<file path="src/rtl/bsg_fifo_rolly_replay_tx.sv">
// Read-side controller for a rolly FIFO: streams windows of beats onto a link, then waits for
// a remote ack (release window) or nack/timeout (roll the FIFO back and replay the window).
module bsg_fifo_rolly_replay_tx #(
  parameter int unsigned width_p       = 8,
  parameter int unsigned window_p      = 8,
  parameter int unsigned timeout_p     = 255,
  parameter int unsigned max_retries_p = 3
) (
  input  logic               clk_i,
  input  logic               reset_n_i,
  input  logic [width_p-1:0] fifo_data_i,
  input  logic               fifo_v_i,
  output logic               fifo_yumi_o,
  output logic               fifo_rollback_v_o,
  output logic               fifo_ack_v_o,
  output logic [width_p-1:0] link_data_o,
  output logic               link_v_o,
  input  logic               link_ready_i,
  output logic               link_replay_o,
  input  logic               resp_v_i,
  input  logic               resp_ack_i,
  output logic               error_o
);

  localparam int unsigned SentW  = $clog2(window_p + 1);
  localparam int unsigned TimerW = $clog2(timeout_p + 1);
  localparam int unsigned RetryW = $clog2(max_retries_p + 2);

  localparam logic [SentW-1:0]  WindowFull  = SentW'(window_p);
  localparam logic [TimerW-1:0] TimeoutLast = TimerW'(timeout_p - 1);
  localparam logic [RetryW-1:0] RetryMax    = RetryW'(max_retries_p);

  typedef enum logic [2:0] {StSend, StWait, StAck, StRollback, StHalt} state_e;

  state_e             state_q, state_d;
  logic [SentW-1:0]   sent_cnt_q, sent_cnt_d;
  logic [TimerW-1:0]  timer_q, timer_d;
  logic [RetryW-1:0]  retry_cnt_q, retry_cnt_d;
  logic               error_q, error_d;

  logic               link_v;
  logic               yumi;
  logic               nack;
  logic [SentW-1:0]   sent_inc;

  assign sent_inc = sent_cnt_q + SentW'(1);

  always_comb begin
    state_d     = state_q;
    sent_cnt_d  = sent_cnt_q;
    timer_d     = timer_q;
    retry_cnt_d = retry_cnt_q;
    error_d     = error_q;
    link_v      = 1'b0;
    yumi        = 1'b0;
    nack        = 1'b0;

    unique case (state_q)
      StSend: begin
        link_v = fifo_v_i & (sent_cnt_q < WindowFull);
        yumi   = link_v & link_ready_i;
        if (yumi) begin
          sent_cnt_d = sent_inc;
          if (sent_inc == WindowFull) state_d = StWait;
        end else if (!fifo_v_i && (sent_cnt_q != '0)) begin
          // FIFO ran dry mid-window: close the partial window
          state_d = StWait;
        end
      end
      StWait: begin
        timer_d = timer_q + TimerW'(1);
        if (resp_v_i) begin
          if (resp_ack_i) state_d = StAck;
          else            nack    = 1'b1;
        end else if (timer_q == TimeoutLast) begin
          nack = 1'b1;
        end
        if (nack) begin
          if (retry_cnt_q == RetryMax) begin
            state_d = StHalt;
            error_d = 1'b1;
          end else begin
            retry_cnt_d = retry_cnt_q + RetryW'(1);
            state_d     = StRollback;
          end
        end
      end
      StAck: begin
        sent_cnt_d  = '0;
        timer_d     = '0;
        retry_cnt_d = '0;
        state_d     = StSend;
      end
      StRollback: begin
        sent_cnt_d = '0;
        timer_d    = '0;
        state_d    = StSend;
      end
      StHalt: begin
        state_d = StHalt;
      end
      default: begin
        state_d = StSend;
      end
    endcase
  end

  always_ff @(posedge clk_i or negedge reset_n_i) begin
    if (!reset_n_i) begin
      state_q     <= StSend;
      sent_cnt_q  <= '0;
      timer_q     <= '0;
      retry_cnt_q <= '0;
      error_q     <= 1'b0;
    end else begin
      state_q     <= state_d;
      sent_cnt_q  <= sent_cnt_d;
      timer_q     <= timer_d;
      retry_cnt_q <= retry_cnt_d;
      error_q     <= error_d;
    end
  end

  // Handshake outputs are held low combinationally while reset is asserted
  assign link_v_o          = link_v & reset_n_i;
  assign fifo_yumi_o       = yumi & reset_n_i;
  assign fifo_ack_v_o      = (state_q == StAck) & reset_n_i;
  assign fifo_rollback_v_o = (state_q == StRollback) & reset_n_i;
  assign link_data_o       = fifo_data_i;
  assign link_replay_o     = (retry_cnt_q != '0) & link_v_o;
  assign error_o           = error_q;

endmodule

</file>
<file path="config.mk">
export PLATFORM = asap7
export DESIGN_NAME = bsg_fifo_rolly_replay_tx
export DESIGN_NICKNAME = d
export VERILOG_FILES = /design/src/rtl/bsg_fifo_rolly_replay_tx.sv
export SDC_FILE = /design/constraint.sdc
export NUM_CORES = 1
export LEC_CHECK = 0
export BUFFER_PORTS_ARGS = -buffer_cell BUFx4_ASAP7_75t_R
export CORE_UTILIZATION = 35
export CORNER = BC
export DETAILED_ROUTE_END_ITERATION = 8
export GPL_ROUTABILITY_DRIVEN = 1
export PLACE_DENSITY = 0.66
export SETUP_SLACK_MARGIN = 20.0
export SYNTH_ARGS = -nofsm -noshare
export SYNTH_HDL_FRONTEND = slang
export SYNTH_SLANG_ARGS = --single-unit
</file>
<file path="constraint.sdc">
# times in ps, capacitances in fF
create_clock -name clk_i -period 540 [get_ports clk_i]
set_input_delay 0 -clock clk_i [delete_from_list [all_inputs] [get_ports clk_i]]
set_output_delay 0 -clock clk_i [all_outputs]
set_load 0.5 [all_outputs]
</file>
# Yosys cells after proc, flatten, opt, wreduce, memory -nomap -nowiden
# Index checks and enable logic that the tools add are counted.
[classes]
n_mux = 20
n_reduce_logical = 13
addsub = 3
multipliers = 0
magnitude_cmp = 1
div_mod_pow = 0
bitwise = 7
shift = 0
n_eq_ne = 14
[op_table]
columns = ["cell", "count"]
rows = [
  ["two-way mux 3 bit", 9],
  ["case mux 8 bit (2 select lines)", 1],
  ["inequality test 3 bit (second input constant)", 4],
  ["equality test 3 x 2 -> 1 bit (second input constant)", 3],
  ["case mux 3 bit (3 select lines)", 1],
  ["adder 8 x 1 -> 8 bit (second input constant)", 1],
  ["equality test 8 bit (second input constant)", 1],
  ["case mux 4 bit (2 select lines)", 1],
  ["bitwise AND 1 bit", 7],
  ["two-way mux 1 bit", 6],
  ["inequality test 2 bit (second input constant)", 3],
  ["case mux 3 bit (2 select lines)", 1],
  ["AND reduction 3 bit", 2],
  ["nonzero test 2 bit", 3],
  ["adder 4 x 1 -> 4 bit (second input constant)", 1],
  ["equality test 4 bit (second input constant)", 1],
  ["less-than comparator 4 bit (second input constant)", 1],
  ["two-way mux 4 bit", 1],
  ["AND reduction 4 bit", 1],
  ["nonzero test 4 bit", 1],
  ["adder 3 x 1 -> 3 bit (second input constant)", 1],
  ["equality test 3 x 1 -> 1 bit (second input constant)", 1],
  ["equality test 3 bit (second input constant)", 1],
  ["zero test 3 bit", 1],
  ["other kinds (5)", 5],
]
[totals]
ramBits = 0
in_bits = 14
n_memories = 0
reg_bits = 19
latch_bits = 0
word_cells = 63
mem_bits_ro = 0

# Logic depth before layout (Yosys ltp)
# Gate-level depths: netlist (run 1).
[depth]
ltp_word = 6
depth_mapped = 6
depth_no_buf = 5

# Worst setup path before layout (run 1)
# OpenSTA, ideal clock, no wires.
[synth_path]
kind = "reg2reg"
startpoint = "reg timer_q[3]"
endpoint = "reg retry_cnt_q[0]"
synth_period_minus_slack_ps = 210.4
path_slack_ps = 329.6
setup_ps = 14.6
t_arrival_ps = 195.8
required_time_ps = 525.4
stages_incl_launch_ff = 6
path_cell_list = "DFFASRHQNx1 -> OR4x1 -> OR5x1 -> AO221x2 -> XOR2x2 -> AND2x2"
[synth_between]
elab_chain_cells = 6
[synth_rtl]
columns = ["item", "line_no", "text"]
rows = [
  ["from (decl)", "37", "logic [TimerW-1:0] timer_q, timer_d;"],
  ["from (signal assigned)", "118", "timer_q <= timer_d;"],
  ["equality test 8 bit", "75", "end else if (timer_q == TimeoutLast) begin"],
  ["two-way mux 1 bit", "75", ""],
  ["two-way mux 1 bit", "72", "if (resp_v_i) begin"],
  ["two-way mux 1 bit", "58", "unique case (state_q)"],
  ["inequality test 2 bit (no source line)", "--", ""],
  ["AND reduction 3 bit (no source line)", "--", ""],
  ["to (signal assigned)", "119", "retry_cnt_q <= retry_cnt_d;"],
  ["to (decl)", "38", "logic [RetryW-1:0] retry_cnt_q, retry_cnt_d;"],
]
# Every way passes these cells. The select of a mux whose other input is x is not followed.
# A chain may end at the register's enable or synchronous reset.

# Worst setup path in the final report (run 1)
# Ends and elaborated chain as after synthesis.

==> results.md, run 1 <==
### Final layout
- ANT cells: 0
- Nets: 172
- share of post-route cells with drive strength above 1: 27.4%
- final instance area: 20.4 um^2
- Area growth, synth to finish: 19.9%
- fill count: 229

### STA
- Final Setup Violations: 0
- Worst Hold Slack: -3.17 ps
- Max transition margin: 78.2%
- worst-margin pin slew: 69.7 ps
- Final Hold Vio Count: 3
- peak clock frequency supported by timing: 4510 MHz
- Clock Skew: 2.96 ps
- RSZ-0062 raised after global routing: false
- Period Utilization, post-route: 41.0%
- final-report max-slew violation count: 0
- final worst path period need: 222 ps
- accumulated negative setup slack: 0 ps

### Power
- static leakage: 9.71 nW
- worst IR drop on VDD: 1860 uV
- power density of the placed cells: 10700 nW/um^2

### Worst setup path
- timing endpoint of the critical path: retry_cnt_q[0]$_DFFE_PN0P_
- minimum setup slack among reg-to-reg paths: 318 ps
- worst setup path start: timer_q[3]$_DFFE_PN0P_
- Critical R2R Capture: retry_cnt_q[0]$_DFFE_PN0P_
- startpoint class of the critical path: flip-flop
- WP data arrival: 246 ps
- required time of the worst setup path: 565 ps
- CP Capture Type: flip-flop
- startpoint of the lowest-slack register-to-register path: timer_q[3]$_DFFE_PN0P_
- reg2reg path depth: 5
- Crit Path Class: flip-flop to flip-flop
- crit path max fanout: 5

### CTS
- number of buffers inserted by post-CTS setup repair: 0
- number of buffers inserted during clock tree synthesis: 3
- number of buffers on the longest clock path: 2
- number of resized instances in the post-cts repair step: 0
- CTS tree: built
- clock-pin slew on the worst setup and hold paths: 26 ps
- insertion delay to the later sink of the worst-skew pair: 34 ps
- TritonCTS Sinks: 19
- number of levels the H-tree was split into: 1
- buffer type at the clock tree root: BUFx2_ASAP7_75t_R

### Yosys
- post-synthesis cell type with the largest combined area: DFFASRHQNx1_ASAP7_75t_R
- post-synth top area share: 42.4%
- ys async rst share: 100%
- Seq/Total Area, Yosys: 42.4%
- number of distinct library cells after synthesis: 29
- register bit total from synthesis: 19
- yosys synthesis warning count: 1
- number of instances in the synthesized netlist: 130
- dominant synthesized flop cell: DFFASRHQNx1_ASAP7_75t_R
- area of the mapped netlist: 17.0 um^2
- synthesized area per cell: 0.131 um^2
- cells taking the most area after synthesis: DFFASRHQNx1_ASAP7_75t_R, AO21x1_ASAP7_75t_R, AND3x1_ASAP7_75t_R

### Global route
- M4 capacity usage during global routing: 1.94%
- most crowded layer after global routing: M2
- M3 Track Usage GR: 9.73%
- number of global-route vias before repair: 1158
- first-pass GRT wire length: 515 um
- aggregate global routing overflow: 0
- overall routing resource usage: 5.05%
- GR M2 Demand/Resource: 11.6%
- pin count of the biggest net entering global routing: 20

### Die
- vertical die dimension: 8.96 um
- area of the die: 80.3 um^2
- num rows: 25
- Core Footprint: 46.7 um^2
- Die X: 8.96 um
- number of primary I/O pins: 28
- starting density of the core: 36.4%

### Route
- number of optimization iterations in the first detailed-route pass: 2
- ratio of routed vias to standard cells: 6.03
- Final Routed Wirelength: 312 um
- total number of vias: 1248
- drc violations: 0
- Antenna Nets Post-Route: 0
- routed length per instance: 1.51 um
- initial drt markers: 34

### Placement
- placer congestion estimate: 0.513
- Area after DPL: 19.5 um^2
- detailed placement HPWL: 237 um
- number of I/O port buffers: 11

### Status
- failing checks: hold timing
- status: complete, but fails checks

### Run
- number of maximum-capacitance violations: 0

### Worst hold path
- worst hold path class: input pin to async pin

-- cell families after synthesis --
kind of cell           Yosys count  synth area share (%)
XOR/XNOR                         2                  1.89
AND/OR/NAND/NOR                 45                  24.9
AO/OA/AOI/OAI                   35                  21.4
other                            1                 0.258
buffers and inverters           28                  9.11
flip-flops                      19                  42.4
-- routing by layer --
metal  vias up  wire length, um
M2         682              123
M5           2                9
M7           -                0
M4          20               33
M1         475                -
M6           0                0
M3          69              145
-- flip-flops by register name, indices dropped and copies added, names as in the netlist --
register and flops:
error_o 1, retry_cnt_q 3, sent_cnt_q 4, state_q 3, timer_q 8
-- final cells by class --
| type | instances | area [um^2] | area share [%] |
|---|---|---|---|
| inverters | 17 | 0.744 | 3.65 |
| clock buffers | 4 | 0.452 | 2.22 |
| repair buffers | 16 | 1.49 | 7.31 |
| multi-input cells | 82 | 8.18 | 40.2 |
| flip-flops and latches | 19 | 7.20 | 35.4 |
| tie cells | 19 | 0.831 | 4.08 |
| well taps | 50 | 1.46 | 7.16 |
-- timing repair --
action,4_1_cts,5_1_grt
endpoints found under the setup margin,0,0
endpoints found under the hold margin,21,0
hold buffers,5,0
-- synth_stat cells (4+ instances only) --
master / count
DFFASRHQNx1_ASAP7_75t_R: 19
OR2x2_ASAP7_75t_R: 4
INVx1_ASAP7_75t_R: 17
OR3x1_ASAP7_75t_R: 6
NAND2x1_ASAP7_75t_R: 4
AND3x1_ASAP7_75t_R: 11
OA21x2_ASAP7_75t_R: 4
AO21x1_ASAP7_75t_R: 19
OAI21x1_ASAP7_75t_R: 5
AND2x2_ASAP7_75t_R: 5
BUFx2_ASAP7_75t_R: 11
-- cell usage in the layout (no fill, tap or decap) --
cell type / synthesis / routed
AOI211x1_ASAP7_75t_R: 1 / 1
OA211x2_ASAP7_75t_R: 1 / 1
BUFx12_ASAP7_75t_R: 0 / 1
NAND2x1_ASAP7_75t_R: 4 / 4
NOR2x1_ASAP7_75t_R: 3 / 3
OA21x2_ASAP7_75t_R: 4 / 4
OR3x1_ASAP7_75t_R: 6 / 6
BUFx4_ASAP7_75t_R: 0 / 11
OA22x2_ASAP7_75t_R: 1 / 1
AND3x2_ASAP7_75t_R: 2 / 2
OAI21x1_ASAP7_75t_R: 5 / 5
XNOR2x2_ASAP7_75t_R: 1 / 1
AOI21x1_ASAP7_75t_R: 1 / 1
INVx1_ASAP7_75t_R: 17 / 17
BUFx2_ASAP7_75t_R: 11 / 8
OR4x1_ASAP7_75t_R: 2 / 2
OR2x2_ASAP7_75t_R: 4 / 4
OR5x1_ASAP7_75t_R: 1 / 1
AND2x2_ASAP7_75t_R: 5 / 5
OR4x2_ASAP7_75t_R: 2 / 2
OAI22x1_ASAP7_75t_R: 1 / 1
OR2x4_ASAP7_75t_R: 1 / 1
NAND3x1_ASAP7_75t_R: 1 / 1
AO221x2_ASAP7_75t_R: 1 / 1
TIEHIx1_ASAP7_75t_R: 1 / 19
AO32x1_ASAP7_75t_R: 1 / 1
AND3x1_ASAP7_75t_R: 11 / 11
AND4x1_ASAP7_75t_R: 3 / 3
AO21x1_ASAP7_75t_R: 19 / 19
XOR2x2_ASAP7_75t_R: 1 / 1
DFFASRHQNx1_ASAP7_75t_R: 19 / 19
-- critical path, cell delays in order (launching register included) --
cell and delay (ps):
DFFASRHQNx1_ASAP7_75t_R 58, OR4x1_ASAP7_75t_R 42, OR5x1_ASAP7_75t_R 39, AO221x2_ASAP7_75t_R 32, XOR2x2_ASAP7_75t_R 26, AND2x2_ASAP7_75t_R 14
-- through the flow --
step | util [%] | cells | total power, mW | hold slack [ps] | setup WS, ps
5_1_grt | 43.6 | 207 | 0.227 | 0.0122 | 314
4_1_cts | 43.6 | 207 | 0.219 | 0.0104 | 319
2_1_floorplan | - | 148 | 0.167 | -16.9 | 330
3_5_place_dp | 41.9 | 198 | 0.182 | 0.0104 | 323
6_report | 43.6 | 207 | 0.218 | -3.17 | 318
3_3_place_gp | 41.9 | 198 | 0.181 | 0.0104 | 325
-- how the worst min path moves through the flow --
stage	start	endpoint	slack, ps
2_1_floorplan	reset_n_i	error_o$_DFFE_PN0P_	-17
3_5_place_dp	fifo_data_i[1]	link_data_o[1]	0.01
6_report	reset_n_i	sent_cnt_q[3]$_DFFE_PN0P_	-3
4_1_cts	fifo_data_i[1]	link_data_o[1]	0.01
3_3_place_gp	fifo_data_i[1]	link_data_o[1]	0.01
5_1_grt	fifo_data_i[1]	link_data_o[1]	0.01
-- report_power, final --
| part | leakage, nW | switching [mW] | internal, mW |
|---|---|---|---|
| Clock | 0.359 | 0.0173 | 0.0201 |
| Sequential | 1.99 | 0.0243 | 0.0597 |
| Combinational | 7.36 | 0.0450 | 0.0520 |
Note: power is estimated with default switching activity, not from simulation.
==> run 2: changes to the inputs <==
--- a/config.mk
+++ b/config.mk
@@ -5,12 +5,13 @@
 export SDC_FILE = /design/constraint.sdc
 export NUM_CORES = 1
 export LEC_CHECK = 0
+export ABC_AREA = 1
 export BUFFER_PORTS_ARGS = -buffer_cell BUFx4_ASAP7_75t_R
 export CORE_UTILIZATION = 35
 export CORNER = BC
 export DETAILED_ROUTE_END_ITERATION = 8
 export GPL_ROUTABILITY_DRIVEN = 1
-export PLACE_DENSITY = 0.66
+export PLACE_DENSITY = 0.65
 export SETUP_SLACK_MARGIN = 20.0
 export SYNTH_ARGS = -nofsm -noshare
 export SYNTH_HDL_FRONTEND = slang
==> constraint.sdc (replaced) <==
# times in ps, capacitances in fF
create_clock -name clk_i -period 220 [get_ports clk_i]
set_input_delay 0 -clock clk_i [delete_from_list [all_inputs] [get_ports clk_i]]
set_output_delay 0 -clock clk_i [all_outputs]
set_load 0.5 [all_outputs]
==> run 2 against run 1 <==
Sequential cell count did not move. Routed wire length decreased by 1.9%. Global-route usage fell by 0.38 points. Register-to-register slack got worse by 270 ps. Via count rose by 3.1%. Synthesized cell count grew 15%. The flow now finishes without violations. Clock power grew 77%. Setup slack lost 290 ps.
==> results.md, run 2 <==
### Power
- total internal power: 0.316 mW, was 0.132 mW
- fraction of power consumed by the clock network: 10.9%, was 17.1%
- worst IR drop on VDD: 4090 uV, was 1860 uV
- Gate power share: 56.8%, was 44.5%
- power density of the placed cells: 26800 nW/um^2, was 10700 nW/um^2
- switching power: 0.289 mW, was 0.0866 mW
- static leakage: 11.0 nW, was 9.71 nW
- Reg power frac: 32.4%, was 38.4%
- switching power share of the total: 47.8%, was 39.6%

### STA
- final worst path period need: 190 ps
- accumulated negative setup slack: 0 ps, unchanged
- setup slack after layout: 29.9 ps, was 318 ps
- final-report max-slew violation count: 0, unchanged
- peak clock frequency supported by timing: 5260 MHz
- RSZ-0062 raised after global routing: false, unchanged
- Clock Skew: 3.60 ps, was 2.96 ps
- Final Setup Violations: 0, unchanged
- Final Hold Vio Count: 0, was 3
- Max transition margin: 80.2%, was 78.2%
- Period Utilization, post-route: 86.4%
- worst-margin pin slew: 63.4 ps, was 69.7 ps

### Global route
- pin count of the biggest net entering global routing: 20, unchanged
- M4 capacity usage during global routing: 1.91%, was 1.94%
- number of global-route vias before repair: 1270, was 1158
- GR M2 Demand/Resource: 9.75%, was 11.6%
- M3 Track Usage GR: 9.68%, was 9.73%
- aggregate global routing overflow: 0, unchanged
- most crowded layer after global routing: M2, unchanged
- first-pass GRT wire length: 527 um, was 515 um
- overall routing resource usage: 4.67%, was 5.05%

### CTS
- insertion delay to the later sink of the worst-skew pair: 35 ps, was 34 ps
- number of resized instances in the post-cts repair step: 0, unchanged
- Post-CTS Hold Buffers: 4, was 5
- number of buffers inserted during clock tree synthesis: 3, unchanged
- buffer type at the clock tree root: BUFx2_ASAP7_75t_R, unchanged
- number of buffers inserted by post-CTS setup repair: 0, unchanged
- clock-pin slew on the worst setup and hold paths: 24 ps, was 26 ps
- number of buffers on the longest clock path: 2, unchanged
- TritonCTS Sinks: 19, unchanged
- number of levels the H-tree was split into: 1, unchanged
- CTS tree: built, unchanged

### Yosys
- number of distinct library cells after synthesis: 27, was 29
- number of instances in the synthesized netlist: 149, was 130
- post-synthesis cell type with the largest combined area: DFFASRHQNx1_ASAP7_75t_R, unchanged
- yosys synthesis warning count: 1, unchanged
- Seq/Total Area, Yosys: 37.7%, was 42.4%
- ys async rst share: 100%, unchanged
- register bit total from synthesis: 19, unchanged
- post-synth top area share: 37.7%, was 42.4%
- cell with the most instances after synthesis: NOR2x1_ASAP7_75t_R
- synthesized area per cell: 0.128 um^2, was 0.131 um^2
- area of the mapped netlist: 19.1 um^2, was 17.0 um^2
- dominant synthesized flop cell: DFFASRHQNx1_ASAP7_75t_R, unchanged
- cells taking the most area after synthesis: DFFASRHQNx1_ASAP7_75t_R, NOR2x1_ASAP7_75t_R, NAND2x1_ASAP7_75t_R, was DFFASRHQNx1_ASAP7_75t_R, AO21x1_ASAP7_75t_R, AND3x1_ASAP7_75t_R
- top cell types by occurrence after synthesis: NOR2x1_ASAP7_75t_R, INVx1_ASAP7_75t_R, DFFASRHQNx1_ASAP7_75t_R, NAND2x1_ASAP7_75t_R, was AO21x1_ASAP7_75t_R, DFFASRHQNx1_ASAP7_75t_R, INVx1_ASAP7_75t_R, AND3x1_ASAP7_75t_R, BUFx2_ASAP7_75t_R

### Worst setup path
- Critical R2R Capture: state_q[1]$_DFFE_PN0P_, was retry_cnt_q[0]$_DFFE_PN0P_
- worst setup path start: state_q[2]$_DFFE_PN0P_, was timer_q[3]$_DFFE_PN0P_
- required time of the worst setup path: 220 ps, was 565 ps
- ordered cell list for the critical path: AND3x4 > AND4x1 > OA21x2 > BUFx4, was OR4x1 > OR5x1 > AO221x2 > XOR2x2 > AND2x2
- startpoint of the lowest-slack register-to-register path: state_q[2]$_DFFE_PN0P_, was timer_q[3]$_DFFE_PN0P_
- startpoint class of the critical path: flip-flop, unchanged
- CP Capture Type: primary output, was flip-flop
- WP data arrival: 190 ps, was 246 ps
- minimum setup slack among reg-to-reg paths: 47 ps, was 318 ps
- timing endpoint of the critical path: link_replay_o, was retry_cnt_q[0]$_DFFE_PN0P_
- Max stage delay on crit path: 65 ps, was 58 ps
- reg2reg path depth: 6, was 5
- crit path max fanout: 7, was 5
- Crit Path Class: flip-flop to primary output, was flip-flop to flip-flop
- master of the slowest instance on the critical path: DFFASRHQNx1_ASAP7_75t_R, unchanged

### Route
- M4 WL post-DR: 18 um, was 33 um
- routed length per instance: 1.32 um, was 1.51 um
- M3 wire length: 155 um, was 145 um
- initial drt markers: 28, was 34
- Final Routed Wirelength: 306 um, was 312 um
- number of optimization iterations in the first detailed-route pass: 2, unchanged
- Antenna Nets Post-Route: 0, unchanged
- sum of routed wire segments on M2: 124 um, was 123 um
- drc violations: 0, unchanged
- total number of vias: 1287, was 1248
- ratio of routed vias to standard cells: 5.55, was 6.03

### Final layout
- leading cell type in the layout, fill and taps excluded: NOR2x1_ASAP7_75t_R
- Area growth, synth to finish: 18.3%, was 19.9%
- commonest cells after routing, fill and taps aside: NOR2x1_ASAP7_75t_R, INVx1_ASAP7_75t_R, DFFASRHQNx1_ASAP7_75t_R, TIEHIx1_ASAP7_75t_R, NAND2x1_ASAP7_75t_R, was AO21x1_ASAP7_75t_R, DFFASRHQNx1_ASAP7_75t_R, TIEHIx1_ASAP7_75t_R
- Nets: 193, was 172
- Largest regs: timer_q x8, sent_cnt_q x4, unchanged
- ANT cells: 0, unchanged
- flip-flop count of the largest register after layout: 8, unchanged
- Top reg by flops: timer_q, unchanged
- share of post-route cells with drive strength above 1: 25.3%, was 27.4%

### Die
- starting density of the core: 35.6%, was 36.4%
- Die X: 9.38 um, was 8.96 um
- Core Footprint: 53.5 um^2, was 46.7 um^2
- vertical die dimension: 9.38 um, was 8.96 um
- num rows: 27, was 25
- number of primary I/O pins: 28, unchanged
- area of the die: 88.1 um^2, was 80.3 um^2

### Placement
- placer congestion estimate: 0.485, was 0.513
- worst setup slack after placement: 48.2 ps, was 323 ps
- number of I/O port buffers: 11, unchanged
- detailed placement HPWL: 231 um, was 237 um

### Status
- status: completed, was complete, but fails checks

### Worst hold path
- worst hold path class: input pin to primary output, was input pin to async pin

### Run
- number of maximum-capacitance violations: 0, unchanged

## run 2: cell count changes after synthesis, moves of 3 or more
cell,previous run,this run
AOI21x1_ASAP7_75t_R,1,4
NOR2x1_ASAP7_75t_R,3,25
OR2x2_ASAP7_75t_R,4,0
NAND2x2_ASAP7_75t_R,0,3
AND3x1_ASAP7_75t_R,11,5
AO21x1_ASAP7_75t_R,19,8
AO22x1_ASAP7_75t_R,0,3
INVx1_ASAP7_75t_R,17,24
BUFx2_ASAP7_75t_R,11,8
OR3x1_ASAP7_75t_R,6,0
NAND2x1_ASAP7_75t_R,4,15
## run 2: power by group through the flow
stage                     Sequential (mW)  Combinational, mW  Clock, mW
after global placement              0.199              0.343          0
after floorplan                     0.194              0.308          0
final                               0.196              0.344     0.0660
after global routing                0.199              0.362     0.0704
after CTS                           0.196              0.347     0.0669
after detailed placement            0.199              0.344          0
## run 2: logic make-up (layout without fill, tap and decap cells)
group / Yosys count / after routing / synth area share, %
other: 1 / 19 / 0.229
buffers and inverters: 35 / 46 / 10.1
AND/OR/NAND/NOR: 63 / 63 / 34.1
AO/OA/AOI/OAI: 29 / 29 / 16.1
XOR/XNOR: 2 / 2 / 1.68
flip-flops: 19 / 19 / 37.7
## run 2: cell type report
class | count | area [um^2]
Timing Repair Buffer | 15 | 1.41
Inverter | 27 | 1.34
Tie cell | 19 | 0.831
Sequential cell | 19 | 7.20
Clock buffer | 4 | 0.292
Fill cell | 317 | 31.0
Multi-Input combinational cell | 94 | 9.91
Tap cell | 54 | 1.57
## run 2: layer usage
layer	vias up	part of all wire, %
M6	0	0
M2	724	41
M4	22	5.9
M1	498	-
M7	-	0
M3	39	51
M5	4	2.6
## run 2: worst min path at each step
| stage | startpoint | end | cells after the start |
|---|---|---|---|
| 2_1_floorplan | reset_n_i | error_o$_DFFE_PN0P_ | 0 |
| 3_3_place_gp | fifo_data_i[6] | link_data_o[6] | 0 |
| 3_5_place_dp | fifo_data_i[6] | link_data_o[6] | 0 |
| 4_1_cts | fifo_data_i[6] | link_data_o[6] | 0 |
| 5_1_grt | fifo_data_i[4] | link_data_o[4] | 0 |
| 6_report | fifo_data_i[6] | link_data_o[6] | 0 |
## run 2: critical path, delay by kind of cell, from the launching register on
family / cells / cell delay (ps)
AO/OA/AOI/OAI: 1 / 17
buffers and inverters: 1 / 16
flip-flops: 1 / 65
AND/OR/NAND/NOR: 2 / 57
## run 2: through the flow
| step | area (um^2) | hold WS (ps) | power, mW | utilization, % | cells |
|---|---|---|---|---|---|
| after floorplan | 19.9 | -16.9 | 0.502 | - | 167 |
| after global placement | 22.0 | 0.0104 | 0.542 | 41.1 | 224 |
| after detailed placement | 22.0 | 0.0104 | 0.543 | 41.1 | 224 |
| after CTS | 22.6 | 0.0104 | 0.609 | 42.2 | 232 |
| after global routing | 22.6 | 0.0128 | 0.632 | 42.2 | 232 |
| final | 22.6 | 0.0105 | 0.606 | 42.2 | 232 |
==> run 3: changes to the inputs <==
--- a/config.mk
+++ b/config.mk
@@ -7,6 +7,7 @@
 export LEC_CHECK = 0
 export ABC_AREA = 1
 export BUFFER_PORTS_ARGS = -buffer_cell BUFx4_ASAP7_75t_R
+export CORE_MARGIN = 2
 export CORE_UTILIZATION = 35
 export CORNER = BC
 export DETAILED_ROUTE_END_ITERATION = 8
==> constraint.sdc (replaced) <==
# times in ps, capacitances in fF
create_clock -name clk_i -period 190 [get_ports clk_i]
set_input_delay 0 -clock clk_i [delete_from_list [all_inputs] [get_ports clk_i]]
set_output_delay 0 -clock clk_i [all_outputs]
set_load 0.5 [all_outputs]
==> run 3 against run 2 <==
Power is 31% higher. Via count up 3.3%. First-iteration DRC count shrank 68%. Non-clock buffer count increased by 15.
==> results.md, run 3 (synthesis results as in run 2) <==
### Status
- status: completed, unchanged

### Global route
- pin count of the biggest net entering global routing: 20, unchanged
- aggregate global routing overflow: 0, unchanged
- number of global-route vias before repair: 1234, was 1270
- first-pass GRT wire length: 536 um, was 527 um
- overall routing resource usage: 3.24%, was 4.67%

### Die
- Die X: 11.4 um, was 9.38 um
- number of primary I/O pins: 28, unchanged
- area of the die: 130 um^2, was 88.1 um^2
- num rows: 26, was 27
- starting density of the core: 37.3%, was 35.6%
- vertical die dimension: 11.4 um, was 9.38 um
- Core Footprint: 51.2 um^2, was 53.5 um^2

### CTS
- number of levels the H-tree was split into: 1, unchanged
- number of buffers inserted during clock tree synthesis: 3, unchanged
- buffer type at the clock tree root: BUFx2_ASAP7_75t_R, unchanged
- insertion delay to the later sink of the worst-skew pair: 34 ps, was 35 ps
- number of buffers on the longest clock path: 2, unchanged
- clock-pin slew on the worst setup and hold paths: 23 ps, was 24 ps
- TritonCTS Sinks: 19, unchanged
- CTS tree: built, unchanged

### Power
- power density of the placed cells: 33200 nW/um^2, was 26800 nW/um^2
- Gate power share: 64.0%, was 56.8%
- Reg power frac: 26.5%, was 32.4%
- switching power share of the total: 45.2%, was 47.8%
- total internal power: 0.435 mW, was 0.316 mW
- fraction of power consumed by the clock network: 9.5%, was 10.9%
- static leakage: 12.5 nW, was 11.0 nW
- switching power: 0.359 mW, was 0.289 mW
- worst IR drop on VDD: 5200 uV, was 4090 uV

### Final layout
- commonest cells after routing, fill and taps aside: NOR2x1_ASAP7_75t_R, INVx1_ASAP7_75t_R, DFFASRHQNx1_ASAP7_75t_R, TIEHIx1_ASAP7_75t_R, was NOR2x1_ASAP7_75t_R, INVx1_ASAP7_75t_R, DFFASRHQNx1_ASAP7_75t_R, TIEHIx1_ASAP7_75t_R, NAND2x1_ASAP7_75t_R
- non-filler instance count after layout: 245, was 232
- leading cell type in the layout, fill and taps excluded: NOR2x1_ASAP7_75t_R, unchanged
- Area growth, synth to finish: 25.4%, was 18.3%
- Largest regs: timer_q x8, sent_cnt_q x4, unchanged
- share of post-route cells with drive strength above 1: 32.6%, was 25.3%
- fraction of the core area covered by cells at the end of the flow: 46.8%, was 42.2%
- ANT cells: 0, unchanged
- Nets: 208, was 193
- flip-flop count of the largest register after layout: 8, unchanged
- Top reg by flops: timer_q, unchanged

### Route
- drc violations: 0, unchanged
- Final Routed Wirelength: 344 um, was 306 um
- total number of vias: 1329, was 1287
- ratio of routed vias to standard cells: 5.42, was 5.55
- routed length per instance: 1.40 um, was 1.32 um
- initial drt markers: 9, was 28
- number of optimization iterations in the first detailed-route pass: 3, was 2
- Antenna Nets Post-Route: 0, unchanged

### Worst setup path
- minimum setup slack among reg-to-reg paths: 18 ps, was 47 ps
- kind of cell adding the most delay to the critical path: flip-flops, unchanged
- master of the slowest instance on the critical path: DFFASRHQNx1_ASAP7_75t_R, unchanged
- startpoint class of the critical path: flip-flop, unchanged
- buffering stage count on the worst path with inverters included: 3, was 1
- CP Capture Type: flip-flop, was primary output
- startpoint of the lowest-slack register-to-register path: state_q[0]$_DFFE_PN0P_, was state_q[2]$_DFFE_PN0P_
- reg2reg path depth: 7, was 6
- WP data arrival: 195 ps, was 190 ps
- ordered cell list for the critical path: BUFx3 > INVx4 > NAND3x2 > BUFx3 > AO21x1 > NAND2x1 > OA21x2, was AND3x4 > AND4x1 > OA21x2 > BUFx4
- Crit Path Class: flip-flop to flip-flop, was flip-flop to primary output
- critical path's most frequent cell: BUFx3_ASAP7_75t_R
- Max stage delay on crit path: 52 ps, was 65 ps
- crit path max fanout: 7, unchanged
- Critical R2R Capture: timer_q[4]$_DFFE_PN0P_, was state_q[1]$_DFFE_PN0P_
- required time of the worst setup path: 213 ps, was 220 ps

### Placement
- DP Cell Count: 223, was 224
- number of I/O port buffers: 11, unchanged
- detailed placement HPWL: 249 um, was 231 um
- placer congestion estimate: 0.548, was 0.485

### Worst hold path
- worst hold path class: input pin to primary output, unchanged
- number of cells on the worst hold path: 0, unchanged
- Worst Hold Launch: fifo_data_i[4], was fifo_data_i[6]
- capture endpoint of the worst hold path: link_data_o[4], was link_data_o[6]

### STA
- Worst Hold Slack: 0.0103 ps, was 0.0105 ps
- RSZ-0062 raised after global routing: true, was false
- final worst path period need: 172 ps
- Period Utilization, post-route: 90.6%
- Clock Skew: 3.36 ps, was 3.60 ps
- Max transition margin: 79.9%, was 80.2%
- worst-margin pin slew: 64.4 ps, was 63.4 ps
- accumulated negative setup slack: 0 ps, unchanged
- Final Hold Vio Count: 0, unchanged
- peak clock frequency supported by timing: 5810 MHz
- final-report max-slew violation count: 0, unchanged
- Final Setup Violations: 0, unchanged

### Run
- number of maximum-capacitance violations: 0, unchanged

-- run 3: timing repair --
action / CTS / global route
hold endpoints to repair: 20 / 0
resized for setup: 0 / 4
setup buffers: 6 / 8
pin swaps: 0 / 4
endpoints found under the setup margin: 14 / 14
cloned: 0 / 0
hold buffers: 4 / 0
-- run 3: worst reg2reg max path, stage by stage, from the launching register on --
cell and delay, ps:
DFFASRHQNx1_ASAP7_75t_R 52, BUFx3_ASAP7_75t_R 22, INVx4_ASAP7_75t_R 7, NAND3x2_ASAP7_75t_R 16, BUFx3_ASAP7_75t_R 21, AO21x1_ASAP7_75t_R 17, NAND2x1_ASAP7_75t_R 10, OA21x2_ASAP7_75t_R 17
-- run 3: power by group through the flow --
stage / clock network, mW / logic (mW) / registers, mW
floorplan: 0 / 0.356 / 0.225
global placement: 0 / 0.405 / 0.224
detailed placement: 0 / 0.410 / 0.226
CTS: 0.0762 / 0.449 / 0.209
global route: 0.0796 / 0.529 / 0.213
finish: 0.0754 / 0.508 / 0.210
-- run 3: how the worst max path moves through the flow --
stage                      startpoint                        end  slack (ps)  cells after the start
2_1_floorplan  state_q[2]$_DFFE_PN0P_     state_q[1]$_DFFE_PN0P_          25                      6
3_3_place_gp   state_q[2]$_DFFE_PN0P_     state_q[1]$_DFFE_PN0P_          21                      6
3_5_place_dp   state_q[2]$_DFFE_PN0P_  sent_cnt_q[3]$_DFFE_PN0P_          18                      5
4_1_cts        state_q[0]$_DFFE_PN0P_              link_replay_o          19                      4
5_1_grt        state_q[0]$_DFFE_PN0P_     timer_q[4]$_DFFE_PN0P_          15                      7
6_report       state_q[0]$_DFFE_PN0P_     timer_q[4]$_DFFE_PN0P_          18                      7
-- run 3: through the flow --
stage | setup slack, ps | cell area (um^2) | power, mW
after floorplan | 24.8 | 19.9 | 0.581
after global placement | 20.6 | 22.0 | 0.629
after detailed placement | 18.5 | 22.0 | 0.636
after CTS | 18.7 | 23.1 | 0.734
after global routing | 14.5 | 23.9 | 0.822
final | 17.8 | 23.9 | 0.794
-- run 3: layout make-up --
cell class / count / area, um^2
clock buffer: 4 / 0.292
tap: 52 / 1.52
multi-input combinational: 94 / 9.99
tie: 19 / 0.831
timing repair buffer: 30 / 2.74
sequential: 19 / 7.20
fill: 262 / 27.3
inverter: 27 / 1.36
-- run 3: layer usage --
metal | vias up | routed length [um] | global-route usage (%)
M7 | - | 0 | 0
M6 | 0 | 0 | 0.0496
M5 | 2 | 15 | 1.47
M4 | 26 | 16 | 0.444
M3 | 45 | 179 | 6.71
M2 | 728 | 132 | 7.00
M1 | 528 | - | -
